===== config.mk =====
export PLATFORM = asap7
export DESIGN_NAME = bandai2003_unlock_host
export DESIGN_NICKNAME = d
export VERILOG_FILES = /design/src/rtl/bandai2003_pkg.sv /design/src/rtl/bandai2003_unlock_host_sdeser.sv /design/src/rtl/bandai2003_unlock_host.sv
export SDC_FILE = /design/constraint.sdc
export NUM_CORES = 1
export LEC_CHECK = 0
export ABC_AREA = 0
export BUFFER_PORTS_ARGS = -buffer_cell BUFx2_ASAP7_75t_R
export CAP_MARGIN = 20
export CELL_PAD_IN_SITES_DETAIL_PLACEMENT = 1
export CELL_PAD_IN_SITES_GLOBAL_PLACEMENT = 1
export CORE_ASPECT_RATIO = 1.75
export CORE_MARGIN = 1
export CORE_UTILIZATION = 35
export CORNER = BC
export DETAILED_ROUTE_END_ITERATION = 8
export PLACE_DENSITY = 0.63
export SLEW_MARGIN = 20
export SYNTH_ARGS = -nofsm -noshare
export SYNTH_HDL_FRONTEND = slang
export SYNTH_SLANG_ARGS = --single-unit

===== constraint.sdc =====
# times in ps, capacitances in fF
create_clock -name CLK -period 499 [get_ports CLK]
set_input_delay 24.95 -clock CLK [delete_from_list [all_inputs] [get_ports CLK]]
set_output_delay 24.95 -clock CLK [all_outputs]
set_load 0.5 [all_outputs]

===== src/rtl/bandai2003_pkg.sv =====
// Shared constants and state encoding for the Bandai 2003 unlock host.
package bandai2003_pkg;

    localparam logic [7:0]  ADDR_ACK        = 8'h5A;
    localparam logic [7:0]  ADDR_NAK        = 8'hA5;
    localparam int          FRAME_DATA_BITS = 16;
    localparam logic [15:0] EXPECT_WORD     = 16'h28A0;

    localparam logic [1:0]  ERR_NONE     = 2'b00;
    localparam logic [1:0]  ERR_TIMEOUT  = 2'b01;
    localparam logic [1:0]  ERR_TRAILER  = 2'b10;
    localparam logic [1:0]  ERR_MISMATCH = 2'b11;

    typedef enum logic [2:0] {
        ST_IDLE          = 3'd0,
        ST_SEND_ACK      = 3'd1,
        ST_SEND_NAK      = 3'd2,
        ST_WAIT_START    = 3'd3,
        ST_SHIFT         = 3'd4,
        ST_CHECK_TRAILER = 3'd5,
        ST_FINISH        = 3'd6
    } state_t;

endpackage


===== src/rtl/bandai2003_unlock_host_sdeser.sv =====
// LSB-first serial-to-parallel shifter; done strobes combinationally on the last bit's enable.
module bandai2003_unlock_host_sdeser
    import bandai2003_pkg::*;
(
    input  logic                       clk,
    input  logic                       rst,
    input  logic                       clr,
    input  logic                       en,
    input  logic                       din,
    output logic [FRAME_DATA_BITS-1:0] data,
    output logic                       done
);

    localparam int CNT_W = $clog2(FRAME_DATA_BITS);
    localparam logic [CNT_W-1:0] CNT_LAST = CNT_W'(FRAME_DATA_BITS - 1);

    logic [CNT_W-1:0] bit_cnt;

    // Shift register and bit counter; counter wraps to zero after the last bit.
    always_ff @(posedge clk or posedge rst) begin
        if (rst) begin
            data    <= '0;
            bit_cnt <= '0;
        end else if (clr) begin
            data    <= '0;
            bit_cnt <= '0;
        end else if (en) begin
            data    <= {din, data[FRAME_DATA_BITS-1:1]};
            bit_cnt <= (bit_cnt == CNT_LAST) ? '0 : bit_cnt + CNT_W'(1);
        end else begin
            data    <= data;
            bit_cnt <= bit_cnt;
        end
    end

    assign done = en && (bit_cnt == CNT_LAST);

endmodule


===== src/rtl/bandai2003_unlock_host.sv =====
// Console-side unlock initiator and frame receiver for the Bandai 2003 mapper.
// Optional BANDAI2003_AUTH_CHECK_EN: compare the word against EXPECT_WORD and drive SYSCTRL_SET.
module bandai2003_unlock_host
    import bandai2003_pkg::*;
#(
    parameter int         TIMEOUT   = 8,
    parameter logic [7:0] IDLE_ADDR = 8'h00
)
(
    input  logic        CLK,
    input  logic        RST,
    input  logic        START,
    input  logic        SO_IN,
    output logic [7:0]  ADDR,
    output logic        BUSY,
    output logic        DONE,
    output logic [15:0] DATA,
    output logic        VALID,
    output logic        ERR,
`ifdef BANDAI2003_AUTH_CHECK_EN
    output logic [1:0]  ERR_CODE,
    output logic        SYSCTRL_SET
`else
    output logic [1:0]  ERR_CODE
`endif
);

    localparam logic [7:0] TIMEOUT_C = 8'(TIMEOUT);

    state_t     state, state_nx;
    logic [7:0] tmo_cnt, tmo_nx;
    logic       valid_nx, err_nx;
    logic [1:0] code_nx;
    logic [7:0] addr_nx;
    logic       busy_nx, done_nx;
    logic       start_ok, deser_en, deser_done;
`ifdef BANDAI2003_AUTH_CHECK_EN
    logic       sysctrl_nx;
`endif

    assign start_ok = (state == ST_IDLE) && START;
    assign deser_en = (state == ST_SHIFT);

    bandai2003_unlock_host_sdeser u_sdeser (
        .clk  (CLK),
        .rst  (RST),
        .clr  (start_ok),
        .en   (deser_en),
        .din  (SO_IN),
        .data (DATA),
        .done (deser_done)
    );

    // Next-state, status and output-register decode.
    always_comb begin
        state_nx = state;
        tmo_nx   = tmo_cnt;
        valid_nx = VALID;
        err_nx   = ERR;
        code_nx  = ERR_CODE;
`ifdef BANDAI2003_AUTH_CHECK_EN
        sysctrl_nx = SYSCTRL_SET;
`endif
        case (state)
            ST_IDLE: begin
                if (START) begin
                    state_nx = ST_SEND_ACK;
                    tmo_nx   = 8'd0;
                    valid_nx = 1'b0;
                    err_nx   = 1'b0;
                    code_nx  = ERR_NONE;
                end else begin
                    state_nx = ST_IDLE;
                end
            end
            ST_SEND_ACK: state_nx = ST_SEND_NAK;
            ST_SEND_NAK: begin
                state_nx = ST_WAIT_START;
                tmo_nx   = 8'd0;
            end
            ST_WAIT_START: begin
                if (!SO_IN) begin
                    state_nx = ST_SHIFT;
                    tmo_nx   = 8'd0;
                end else if (tmo_cnt + 8'd1 == TIMEOUT_C) begin
                    state_nx = ST_FINISH;
                    tmo_nx   = 8'd0;
                    err_nx   = 1'b1;
                    code_nx  = ERR_TIMEOUT;
                end else begin
                    tmo_nx   = tmo_cnt + 8'd1;
                end
            end
            ST_SHIFT: begin
                if (deser_done) begin
                    state_nx = ST_CHECK_TRAILER;
                end else begin
                    state_nx = ST_SHIFT;
                end
            end
            ST_CHECK_TRAILER: begin
                state_nx = ST_FINISH;
                if (SO_IN) begin
                    err_nx  = 1'b1;
                    code_nx = ERR_TRAILER;
`ifdef BANDAI2003_AUTH_CHECK_EN
                end else if (DATA != EXPECT_WORD) begin
                    err_nx  = 1'b1;
                    code_nx = ERR_MISMATCH;
                end else begin
                    valid_nx   = 1'b1;
                    sysctrl_nx = 1'b1;
                end
`else
                end else begin
                    valid_nx = 1'b1;
                end
`endif
            end
            ST_FINISH: state_nx = ST_IDLE;
            default:   state_nx = ST_IDLE;
        endcase

        // Outputs are registered from the upcoming state so they align with it.
        case (state_nx)
            ST_SEND_ACK: addr_nx = ADDR_ACK;
            ST_SEND_NAK: addr_nx = ADDR_NAK;
            default:     addr_nx = IDLE_ADDR;
        endcase
        busy_nx = (state_nx != ST_IDLE) && (state_nx != ST_FINISH);
        done_nx = (state_nx == ST_FINISH);
    end

    // State, timeout counter and registered outputs.
    always_ff @(posedge CLK or posedge RST) begin
        if (RST) begin
            state    <= ST_IDLE;
            tmo_cnt  <= 8'd0;
            ADDR     <= IDLE_ADDR;
            BUSY     <= 1'b0;
            DONE     <= 1'b0;
            VALID    <= 1'b0;
            ERR      <= 1'b0;
            ERR_CODE <= ERR_NONE;
`ifdef BANDAI2003_AUTH_CHECK_EN
            SYSCTRL_SET <= 1'b0;
`endif
        end else begin
            state    <= state_nx;
            tmo_cnt  <= tmo_nx;
            ADDR     <= addr_nx;
            BUSY     <= busy_nx;
            DONE     <= done_nx;
            VALID    <= valid_nx;
            ERR      <= err_nx;
            ERR_CODE <= code_nx;
`ifdef BANDAI2003_AUTH_CHECK_EN
            SYSCTRL_SET <= sysctrl_nx;
`endif
        end
    end

endmodule


===== asap7_excerpts/config.mk =====
# Some lines of asap7/config.mk
# A value set with ?= is a default, which the design's own settings replace.
export DONT_USE_CELLS          = *x1p*_ASAP7* *xp*_ASAP7*
export DONT_USE_CELLS          += SDF* ICG*
export PLACE_DENSITY ?= 0.60
export MIN_ROUTING_LAYER       ?= M2
export MIN_CLK_ROUTING_LAYER   ?= M4
export MAX_ROUTING_LAYER       ?= M7

===== asap7_excerpts/tech.lef =====
# Some lines of asap7/lef/asap7_tech_1x_201209.lef
LAYER M2
  TYPE ROUTING ;
  DIRECTION HORIZONTAL ;
  WIDTH 0.018 ;
  PITCH 0.045 0.036 ;
END M2
LAYER M3
  TYPE ROUTING ;
  DIRECTION VERTICAL ;
  PITCH 0.036 ;
  WIDTH 0.018 ;
END M3
LAYER M4
  TYPE ROUTING ;
  DIRECTION HORIZONTAL ;
  PITCH 0.048 ;
  WIDTH 0.024 ;
END M4
LAYER M5
  TYPE ROUTING ;
  DIRECTION VERTICAL ;
  PITCH 0.048 ;
  WIDTH 0.024 ;
END M5
LAYER M6
  TYPE ROUTING ;
  DIRECTION HORIZONTAL ;
  PITCH 0.064 ;
  WIDTH 0.032 ;
END M6
LAYER M7
  TYPE ROUTING ;
  DIRECTION VERTICAL ;
  PITCH 0.064 ;
  WIDTH 0.032 ;
  TYPE ROUTING ;
  DIRECTION VERTICAL ;
END M7
# Some lines of asap7/lef/asap7sc7p5t_28_R_1x_220121a.lef
SITE asap7sc7p5t
  CLASS CORE ;
  SIZE 0.054 BY 0.270 ;
END asap7sc7p5t

===== asap7_excerpts/setRC.tcl =====
# Some lines of asap7/setRC.tcl
# kohm/um and fF/um, for estimates until the routed wires are extracted.
set_layer_rc -layer M2 -resistance 4.62311E-02 -capacitance 1.84542E-01
set_layer_rc -layer M3 -resistance 3.63251E-02 -capacitance 1.53955E-01
set_layer_rc -layer M4 -resistance 2.03083E-02 -capacitance 1.89434E-01
set_layer_rc -layer M5 -resistance 1.93005E-02 -capacitance 1.71593E-01
set_layer_rc -layer M6 -resistance 1.18619E-02 -capacitance 1.76146E-01
set_layer_rc -layer M7 -resistance 1.25311E-02 -capacitance 1.47030E-01
set_wire_rc -signal -resistance 3.23151E-02 -capacitance 1.73323E-01
set_wire_rc -clock -resistance 5.13971E-02 -capacitance 1.44549E-01

===== asap7_excerpts/cells.lib =====
/* Parts of the Liberty data used for synthesis and timing (excerpt, values as in the source).
   Cells: for some kinds of gate, the type with the most total area after synthesis. It also covers
   part of the worst setup path after synthesis. Some of that path's arcs have their delay table, in
   full. Of an arc's conditions, only those that set its delay on the path are kept. Further tables
   are examples, with their first few index points only. Units and nominal conditions, the same in
   each file, are given once. Other cells, attributes and tables are omitted. */
/* asap7/lib/NLDM/asap7sc7p5t_AO_RVT_FF_nldm_211120.lib.gz */
library (asap7sc7p5t_AO_RVT_FF_nldm_211120) {
  delay_model : table_lookup;
  capacitive_load_unit (1,ff);
  leakage_power_unit : "1pW";
  time_unit : "1ps";
  voltage_unit : "1V";
  nom_temperature : 0;
  nom_voltage : 0.77;
  operating_conditions (PVT_0P77V_0C) {
    process : 1;
    temperature : 0;
    voltage : 0.77;
  }
  power_lut_template (power_template_7x7_x1) {
    variable_1 : input_transition_time;
    variable_2 : total_output_net_capacitance;
  }
  cell (AO22x1_ASAP7_75t_R) {
    area : 0.13122;
    leakage_power () {
      value : 71.8776;
    }
    pin (Y) {
      direction : output;
      function : "(A1 * A2) + (B1 * B2)";
      internal_power () {
        related_pin : "B2";
        when : "(!A1 * !A2 * B1)";
        rise_power (power_template_7x7_x1) {
          index_1 ("5, 10");
          index_2 ("0.72, 1.44, 2.88");
          values ( \
            "0.130916, 0.136269, 0.142077", \
            "0.126474, 0.131515, 0.137393" \
          );
        }
      }
    }
    pin (A1) {
      direction : input;
      capacitance : 0.415121;
    }
    pin (A2) {
      direction : input;
      capacitance : 0.451093;
    }
    pin (B1) {
      direction : input;
      capacitance : 0.439486;
    }
    pin (B2) {
      direction : input;
      capacitance : 0.466129;
    }
  }
}
/* asap7/lib/NLDM/asap7sc7p5t_INVBUF_RVT_FF_nldm_220122.lib.gz */
library (asap7sc7p5t_INVBUF_RVT_FF_nldm_211120) {
  cell (BUFx2_ASAP7_75t_R) {
    area : 0.0729;
    leakage_power () {
      value : 86.9786;
    }
    pin (Y) {
      direction : output;
      function : "A";
    }
    pin (A) {
      direction : input;
      capacitance : 0.577042;
    }
  }
  cell (INVx1_ASAP7_75t_R) {
    area : 0.04374;
    leakage_power () {
      value : 32.6162;
    }
    pin (Y) {
      direction : output;
      function : "!A";
    }
    pin (A) {
      direction : input;
      capacitance : 0.683716;
    }
  }
}
/* asap7/lib/NLDM/asap7sc7p5t_OA_RVT_FF_nldm_211120.lib.gz */
library (asap7sc7p5t_OA_RVT_FF_nldm_211120) {
  lu_table_template (delay_template_7x7_x1) {
    variable_1 : input_net_transition;
    variable_2 : total_output_net_capacitance;
  }
  cell (OAI21x1_ASAP7_75t_R) {
    area : 0.11664;
    pin (Y) {
      direction : output;
      function : "(!A1 * !A2) + (!B)";
      timing () {
        related_pin : "B";
        timing_sense : negative_unate;
        timing_type : combinational;
        when : "(!A1 * A2)";
        cell_rise (delay_template_7x7_x1) {
          index_1 ("5, 10, 20, 40, 80, 160, 320");
          index_2 ("0.72, 1.44, 2.88, 5.76, 11.52, 23.04, 46.08");
          values ( \
            "4.5153, 5.54415, 7.57303, 11.4357, 19.1459, 34.3898, 64.7947", \
            "5.77036, 7.0775, 9.24196, 13.1404, 20.8487, 36.113, 66.6582", \
            "7.50921, 9.28714, 12.1151, 16.6274, 24.3531, 39.5391, 69.91", \
            "9.86958, 12.2873, 16.1448, 22.1334, 31.2917, 46.626, 77.0045", \
            "13.2078, 16.3835, 21.5228, 29.6533, 41.9807, 60.5372, 91.1939", \
            "17.9193, 22.0923, 29.0096, 39.9201, 56.6237, 81.5074, 118.539", \
            "24.5461, 30.0234, 39.1347, 53.7712, 76.0547, 110.118, 159.793" \
          );
        }
      }
    }
    pin (A1) {
      direction : input;
      capacitance : 1.23921;
    }
    pin (A2) {
      direction : input;
      capacitance : 1.07892;
    }
    pin (B) {
      direction : input;
      capacitance : 1.37889;
    }
  }
}
/* asap7/lib/NLDM/asap7sc7p5t_SIMPLE_RVT_FF_nldm_211120.lib.gz */
library (asap7sc7p5t_SIMPLE_RVT_FF_nldm_250407) {
  lu_table_template (delay_template_7x7) {
    variable_1 : input_net_transition;
    variable_2 : total_output_net_capacitance;
  }
  cell (OR3x1_ASAP7_75t_R) {
    area : 0.08748;
    pin (Y) {
      direction : output;
      function : "(A) + (B) + (C)";
      timing () {
        related_pin : "A";
        timing_sense : positive_unate;
        timing_type : combinational;
        cell_fall (delay_template_7x7) {
          index_1 ("5, 10, 20, 40, 80, 160, 320");
          index_2 ("0.72, 1.44, 2.88, 5.76, 11.52, 23.04, 46.08");
          values ( \
            "17.9991, 20.5635, 24.8166, 32.2026, 45.8747, 72.5993, 125.823", \
            "19.2306, 21.7854, 26.045, 33.4353, 47.1098, 73.841, 127.065", \
            "22.079, 24.6317, 28.8915, 36.2849, 49.9621, 76.7037, 129.928", \
            "26.5332, 29.1725, 33.542, 41.0852, 54.8386, 81.5859, 134.822", \
            "33.1559, 35.8486, 40.2492, 47.8224, 61.7935, 88.764, 142.04", \
            "43.2044, 46.103, 50.6897, 58.3465, 72.2511, 99.2284, 152.798", \
            "59.3552, 62.4705, 67.4788, 75.4555, 89.3861, 116.242, 169.615" \
          );
        }
      }
    }
    pin (A) {
      direction : input;
      capacitance : 0.653695;
    }
    pin (B) {
      direction : input;
      capacitance : 0.613187;
    }
    pin (C) {
      direction : input;
      capacitance : 0.646268;
    }
  }
}
/* asap7/lib/NLDM/asap7sc7p5t_SEQ_RVT_FF_nldm_220123.lib */
library (asap7sc7p5t_SEQ_RVT_FF_nldm_220123) {
  lu_table_template (delay_template_7x7) {
    variable_1 : input_net_transition;
    variable_2 : total_output_net_capacitance;
  }
  power_lut_template (passive_power_template_7x1) {
    variable_1 : input_transition_time;
  }
  cell (DFFASRHQNx1_ASAP7_75t_R) {
    area : 0.37908;
    leakage_power () {
      value : 190.671;
    }
    pin (QN) {
      direction : output;
      function : "IQN";
      timing () {
        related_pin : "CLK";
        timing_sense : non_unate;
        timing_type : rising_edge;
        cell_fall (delay_template_7x7) {
          index_1 ("5, 10, 20, 40, 80, 160, 320");
          index_2 ("0.72, 1.44, 2.88, 5.76, 11.52, 23.04, 46.08");
          values ( \
            "36.5224, 40.4407, 46.7566, 56.3899, 71.9257, 99.6584, 153.253", \
            "38.0546, 41.9779, 48.2945, 57.9249, 73.4601, 101.169, 154.744", \
            "40.8568, 44.7739, 51.0991, 60.73, 76.2625, 103.966, 157.508", \
            "45.0069, 48.9207, 55.2367, 64.8754, 80.4174, 108.155, 161.747", \
            "50.5199, 54.4289, 60.7485, 70.3828, 85.9414, 113.695, 167.257", \
            "57.7569, 61.6462, 67.9493, 77.5765, 93.1119, 120.851, 174.49", \
            "66.8251, 70.6945, 76.9778, 86.5942, 102.135, 129.85, 183.41" \
          );
        }
      }
    }
    pin (CLK) {
      direction : input;
      capacitance : 0.503152;
      internal_power () {
        when : "(!D * !RESETN * !SETN * !QN)";
        rise_power (passive_power_template_7x1) {
          index_1 ("5, 10, 20");
          values ( \
            "0.3345, 0.32966, 0.324972" \
          );
        }
      }
    }
    pin (D) {
      direction : input;
      capacitance : 0.623429;
    }
    pin (RESETN) {
      direction : input;
      capacitance : 0.802909;
    }
    pin (SETN) {
      direction : input;
      capacitance : 1.16446;
    }
    ff (IQN,IQNN) {
      clear : "!SETN";
      clocked_on : "CLK";
      next_state : "!D";
      preset : "!RESETN";
    }
  }
}

* Word level (Yosys, flattened, before mapping)
Cells that the tools add are included.
Storage, ports and cells: input bits 4, word-level logic and storage cells 67, register bits 45, output and inout bits 30
Cells by class: mux-type cells 27, reduce and logical (&&, ||, !) cells 12, equality and inequality tests 16, $add $sub $neg 2
Operator list (number):
- 2-to-1 mux 16 bit | 2
- 2-to-1 mux 8 bit | 3
- one-hot mux 8 bit (3 select lines) | 1
- one-hot mux 3 bit (6 select lines) | 1
- one-hot mux 8 bit (2 select lines) | 1
- 2-to-1 mux 4 bit | 3
- inequality test 2 bit (second input constant) | 5
- == test 3 x 2 -> 1 bit (second input constant) | 3
- == test 3 bit (second input constant) | 3
- nonzero test 3 bit | 3
- adder 8 x 1 -> 8 bit (second input constant) | 1
- == test 8 x 4 -> 1 bit (second input constant) | 1
- 2-to-1 mux 2 bit | 4
- 2-to-1 mux 1 bit | 7
- == test 3 x 1 -> 1 bit (second input constant) | 2
- 2-to-1 mux 3 bit | 2
- one-hot mux 2 bit (3 select lines) | 1
- AND reduction 5 bit | 1
- adder 4 x 1 -> 4 bit (second input constant) | 1
- == test 4 bit (second input constant) | 1
- nonzero test 2 bit | 2
- logical AND 1 bit | 3
- logical NOT 3 bit | 1
- inequality test 3 bit (second input constant) | 1
- other kinds (4) | 4

* Longest topological paths before layout
word-level depth 7, gate-level depth with buffers 6, gate-level depth less buffers 4

* By module
A second synthesis with hierarchy kept.
Unflattened totals: cell total of the unflattened synthesis 214, area total of the unflattened synthesis 30.705 sq um
Modules (own cells, without submodules):
- bandai2003_unlock_host | cells an instance 123, sequential area each 7.203 sq um, times used 1, area each 16.840 sq um
- bandai2003_unlock_host_sdeser | cells an instance 91, sequential area each 7.582 sq um, times used 1, area each 13.866 sq um

* Worst setup path before layout
No wires, ideal clock.
kind flip-flop to flip-flop, start register tmo_cnt[0], end register ERR_CODE[0], required time 483.7 ps, stages on the path, launching flop included 5, arrival 162.6 ps, buffers on the path 0, setup slack 321.2 ps, period minus slack after synthesis 177.8 ps, setup time 15.3 ps, path through DFFASRHQNx1 > OR3x1 > OR5x1 > OR3x4 > OAI21x1
On the way: longest elaborated chain between the ends 4
Ends and longest elaborated chain:
- start: declaration | RTL line bandai2003_unlock_host.sv:31 | logic [7:0] tmo_cnt, tmo_nx;
- start signal: assignment | RTL line bandai2003_unlock_host.sv:150 | tmo_cnt <= tmo_nx;
- adder 8 x 1 -> 8 bit | RTL line bandai2003_unlock_host.sv:85 | end else if (tmo_cnt + 8'd1 == TIMEOUT_C) begin
- == test 8 x 4 -> 1 bit | RTL line bandai2003_unlock_host.sv:85
- inequality test 2 bit (no line)
- AND reduction 5 bit (no line)
- end signal: assignment | RTL line bandai2003_unlock_host.sv:156 | ERR_CODE <= code_nx;
- end: declaration | RTL line bandai2003_unlock_host.sv:24 | output logic [1:0] ERR_CODE
Every way passes these cells. A chain may end at the register's enable or synchronous reset.

* Final worst setup path
start register state[0], end register u_sdeser.bit_cnt[3]
On the way: longest elaborated chain between the ends 3, elaborated cells between the ends (all ways) 5, those cells by class 1 x eq/ne; 1 x mux; 3 x reduce/logical
Ends and longest elaborated chain:
- start: declaration | RTL line bandai2003_unlock_host.sv:30 | state_t state, state_nx;
- start signal: assignment | RTL line bandai2003_unlock_host.sv:149 | state <= state_nx;
- logical NOT 3 bit | RTL line bandai2003_unlock_host.sv:41 | assign start_ok = (state == ST_IDLE) && START;
- logical AND 1 bit | RTL line bandai2003_unlock_host.sv:41
- 2-to-1 mux 4 bit or nonzero test 2 bit (tied branches)
- end signal: assignment | RTL line bandai2003_unlock_host_sdeser.sv:29 | bit_cnt <= (bit_cnt == CNT_LAST) ? '0 : bit_cnt + CNT_W'(1);
- end signal: assignment | RTL line bandai2003_unlock_host_sdeser.sv:32 | bit_cnt <= bit_cnt;
- end: declaration | RTL line bandai2003_unlock_host_sdeser.sv:17 | logic [CNT_W-1:0] bit_cnt;
Several ways; a longest one is shown, not always the timed one.

* Use of the excerpt's cells after synthesis
Instances and area:
- DFFASRHQNx1 | number 39, total area 14.784 sq um
- AO22x1 | number 16, total area 2.100 sq um
- INVx1 | number 38, total area 1.662 sq um
- BUFx2 | number 14, total area 1.021 sq um
- OAI21x1 | number 8, total area 0.933 sq um
- OR3x1 | number 9, total area 0.787 sq um
- types not in the excerpt (23) | number 65, total area 6.663 sq um
- all cells | number 189, total area 27.950 sq um

* Slew, load and delay along the worst setup path after synthesis
No wires, ideal clock.
Start of the path: kind flip-flop to flip-flop, launch clock arrival 0.0 ps
Arc by arc:
- DFFASRHQNx1 | timing arc CLK->QN, transitions rise->fall, input transition 0.0 ps, load capacitance 4.59 fF, cell delay 50.9 ps
- OR3x1 | timing arc A->Y, transitions fall->fall, input transition 34.9 ps, load capacitance 1.69 fF, cell delay 28.8 ps
- OR5x1 | timing arc D->Y, transitions fall->fall, input transition 13.9 ps, load capacitance 3.03 fF, cell delay 41.4 ps
- OR3x4 | timing arc C->Y, transitions fall->fall, input transition 23.3 ps, load capacitance 1.38 fF, cell delay 35.6 ps
- OAI21x1 | timing arc B->Y, transitions fall->rise, input transition 12.0 ps, load capacitance 0.62 fF, cell delay 5.9 ps
At the end point: arrival 162.6 ps, required time 483.7 ps, setup slack 321.2 ps

==> results.toml <==
[clocking]
cts_sinks = 39
h-tree-depth = 2
clkSlewWorstSetupHoldPaths_ps = 19
clock_path_buffers = 2
cts_tree = "built"
cts_resized = 0
cts_made_buffers = 5
clk-insertion-delay-late_ps = 42
root_buffer = "BUFx4"

[final_layout]
mostFrequentLayoutCells = "39 x DFFASRHQNx1, 39 x TIEHIx1, 38 x INVx1, 34 x BUFx2, 16 x AO22x1"
ff_latch_area_um2 = 14.8
drive_above_1_share_pct = 25.1
n_antenna_cell = 0
multiInputGateArea_um2 = 10.3
fin_cells = 341
final_net_count = 258
n_fill_cell = 537
syn2layout_area_growth_pct = 23.8

[floorplan]
die-area_um2 = 121
initial_utilization_pct = 36.0
die_h_um = 13.8
dieWidth_um = 8.76
coreArea_um2 = 77.7
pin_count = 34
rows = 43

[synthesis]
yosys.area.top_type = "DFFASRHQNx1"
syn-cell-area_um2 = 28.0
avgSynthCellArea_um2 = 0.148
syn_inst = 189
yosys_most_used_dff = "DFFASRHQNx1"
async_flop_share_pct = 100
synth-seq-cells = 39
synthTopCellsByArea = "DFFASRHQNx1 53%, AO22x1 7.5%, INVx1 5.9%"
yosysSeqAreaShare_pct = 52.9
yosysWarnings = 1
ys_types = 29
synth_top_area_share_pct = 52.9

[timing]
fin_worst_skew_ps = 2.61
max_slew.worst_pin.slew_ps = 94.0
max_freq_ghz = 4.84
finalMaxSlewViolations = 0
fin_crit_ps = 207
setup_viol = 0
report.final.hold_viol_count = 0
grt_setup_unrepaired = "false"
finalSetupTns_ps = 0
finalCritPeriodShare_pct = 41.4
relSlewSlack_pct = 70.6

[critical_path]
critPathLaunchType = "flip-flop"
path_cells = "NAND2x1 -> NOR2x1 -> OR2x2 -> OAI22x1"
crit_path_max_fanout = 21
crit_type = "flip-flop to flip-flop"
worst_path_max_delay_cell = "DFFASRHQNx1"
reg2reg_slack_ps = 292
crit_required_ps = 528
critPathTopFamily = "simple AND/OR/NAND/NOR gates"
path_buf_inv = 0
arrival_ps = 235
r2r_end = "u_sdeser.bit_cnt[3]$_DFFE_PP0P_"
r2r_start = "state[0]$_DFF_PP0_"
slowest_delay_ps = 70
cp-end-kind = "flip-flop"
reg2reg_depth = 4

[power]
ir_drop_v = 0.00231
p_leak_nw = 14.5
powerDensity_nw_per_um2 = 11600

[global_routing]
grt_pass1_wl_um = 924
track_usage_pct = 6.07
grt_pass1_vias = 1851
grt_overflow_total = 0
grt_max_degree = 22

[min_path]
holdPathEnd = "u_sdeser.data[15]$_DFFE_PP0P_"
hold_path_startpoint = "SO_IN"
hold-path-cell-count = 2
hp-class = "input pin to flip-flop"

[drt]
drc = 0
drtIter0Drc = 39
drt-wirelength-per-cell_um = 1.60
ant_nets = 0
vias = 1854
first_pass_iters = 3
via_per_inst = 5.44
wl_um = 545

[status]
status = "completed"

[place]
dp.cells = 332
dp_hpwl_um = 419
place_congestion = 0.496
port_buffers = 33

[flow_run]
max_cap_violations = 0
-- flip-flops by register name (all words and copies together), names as in the netlist --
| signal | flops |
|---|---|
| BUSY | 1 |
| u_sdeser.bit_cnt | 4 |
| ADDR | 2 |
| ERR_CODE | 2 |
| u_sdeser.data | 16 |
| DONE | 1 |
| tmo_cnt | 8 |
| state | 3 |
| VALID | 1 |
| ERR | 1 |
-- cells by family after synthesis --
| kind of cell | Yosys count | share of synthesized area [%] |
|---|---|---|
| xor+xnor | 2 | 1.15 |
| simple gates | 36 | 12.2 |
| compound gates | 57 | 23.4 |
| other cells | 1 | 0.156 |
| buf+inv | 54 | 10.2 |
| flops | 39 | 52.9 |
-- worst register-to-register path, stage by stage, from the launching register on --
cell and delay (ps):
DFFASRHQNx1 70, NAND2x1 34, NOR2x1 45, OR2x2 34, OAI22x1 10
-- metrics by stage --
step	util, %	power, mW	instance area, um^2	setup slack, ps	hold WS, ps
finish	44.5	0.401	34.6	292	5.15
global route	44.5	0.421	34.6	281	4.21
CTS	44.5	0.406	34.6	293	3.79
detailed placement	43.2	0.323	33.6	296	38.8
global placement	42.9	0.322	33.3	298	39.6
floorplan	-	0.294	29.6	321	28.7
-- power by group --
group	internal, mW	switching (mW)
clock	0.0402	0.0423
combinational	0.0849	0.0811
sequential	0.121	0.0314
-- worst max-delay path by stage --
stage | cells after the start | to | slack (ps) | start
CTS | 4 | u_sdeser.bit_cnt[3]$_DFFE_PP0P_ | 293 | state[0]$_DFF_PP0_
global placement | 4 | tmo_cnt[3]$_DFFE_PP0P_ | 298 | state[0]$_DFF_PP0_
finish | 4 | u_sdeser.bit_cnt[3]$_DFFE_PP0P_ | 292 | state[0]$_DFF_PP0_
global route | 4 | u_sdeser.bit_cnt[3]$_DFFE_PP0P_ | 281 | state[1]$_DFF_PP0_
floorplan | 4 | ERR_CODE[0]$_DFFE_PP0P_ | 321 | tmo_cnt[0]$_DFFE_PP0P_
detailed placement | 4 | u_sdeser.bit_cnt[3]$_DFFE_PP0P_ | 296 | state[0]$_DFF_PP0_
-- final cells by class --
cell class | instances | area share, %
Clock buffer | 6 | 2.15
Tap cell | 86 | 7.25
Clock inverter | 2 | 0.505
Sequential cell | 39 | 42.7
Tie cell | 39 | 4.93
Multi-Input combinational cell | 95 | 29.7
Timing Repair Buffer | 36 | 8.00
Inverter | 38 | 4.80
-- routing by layer --
layer | up-vias | wire [um] | global-route usage [%] | share of wire [%]
M3 | 53 | 306 | 13.7 | 56
M7 | - | 0 | 0 | 0
M2 | 1057 | 191 | 11.3 | 35
M5 | 0 | 24 | 2.85 | 4.4
M1 | 721 | - | - | -
M4 | 23 | 23 | 1.56 | 4.2
M6 | 0 | 0 | 0 | 0
-- cells in the mapped netlist (2+ instances only) --
cell,n
NAND2x1,7
OAI21x1,8
AO21x1,14
AND3x1,4
OAI22x1,2
AO22x1,16
INVx1,38
DFFASRHQNx1,39
OA22x2,2
OR3x1,9
BUFx3,2
OA211x2,2
BUFx2,14
OA21x2,7
OR2x2,2
AOI21x1,2
AND4x1,3
AO32x1,3
NOR2x1,2
AND2x2,2
OR4x1,3
-- what timing repair did --
action	in CTS	in global routing
hold buffers	1	0
hold endpoints to repair	1	0
setup buffers	0	0
(Power assumes the default switching activity.)
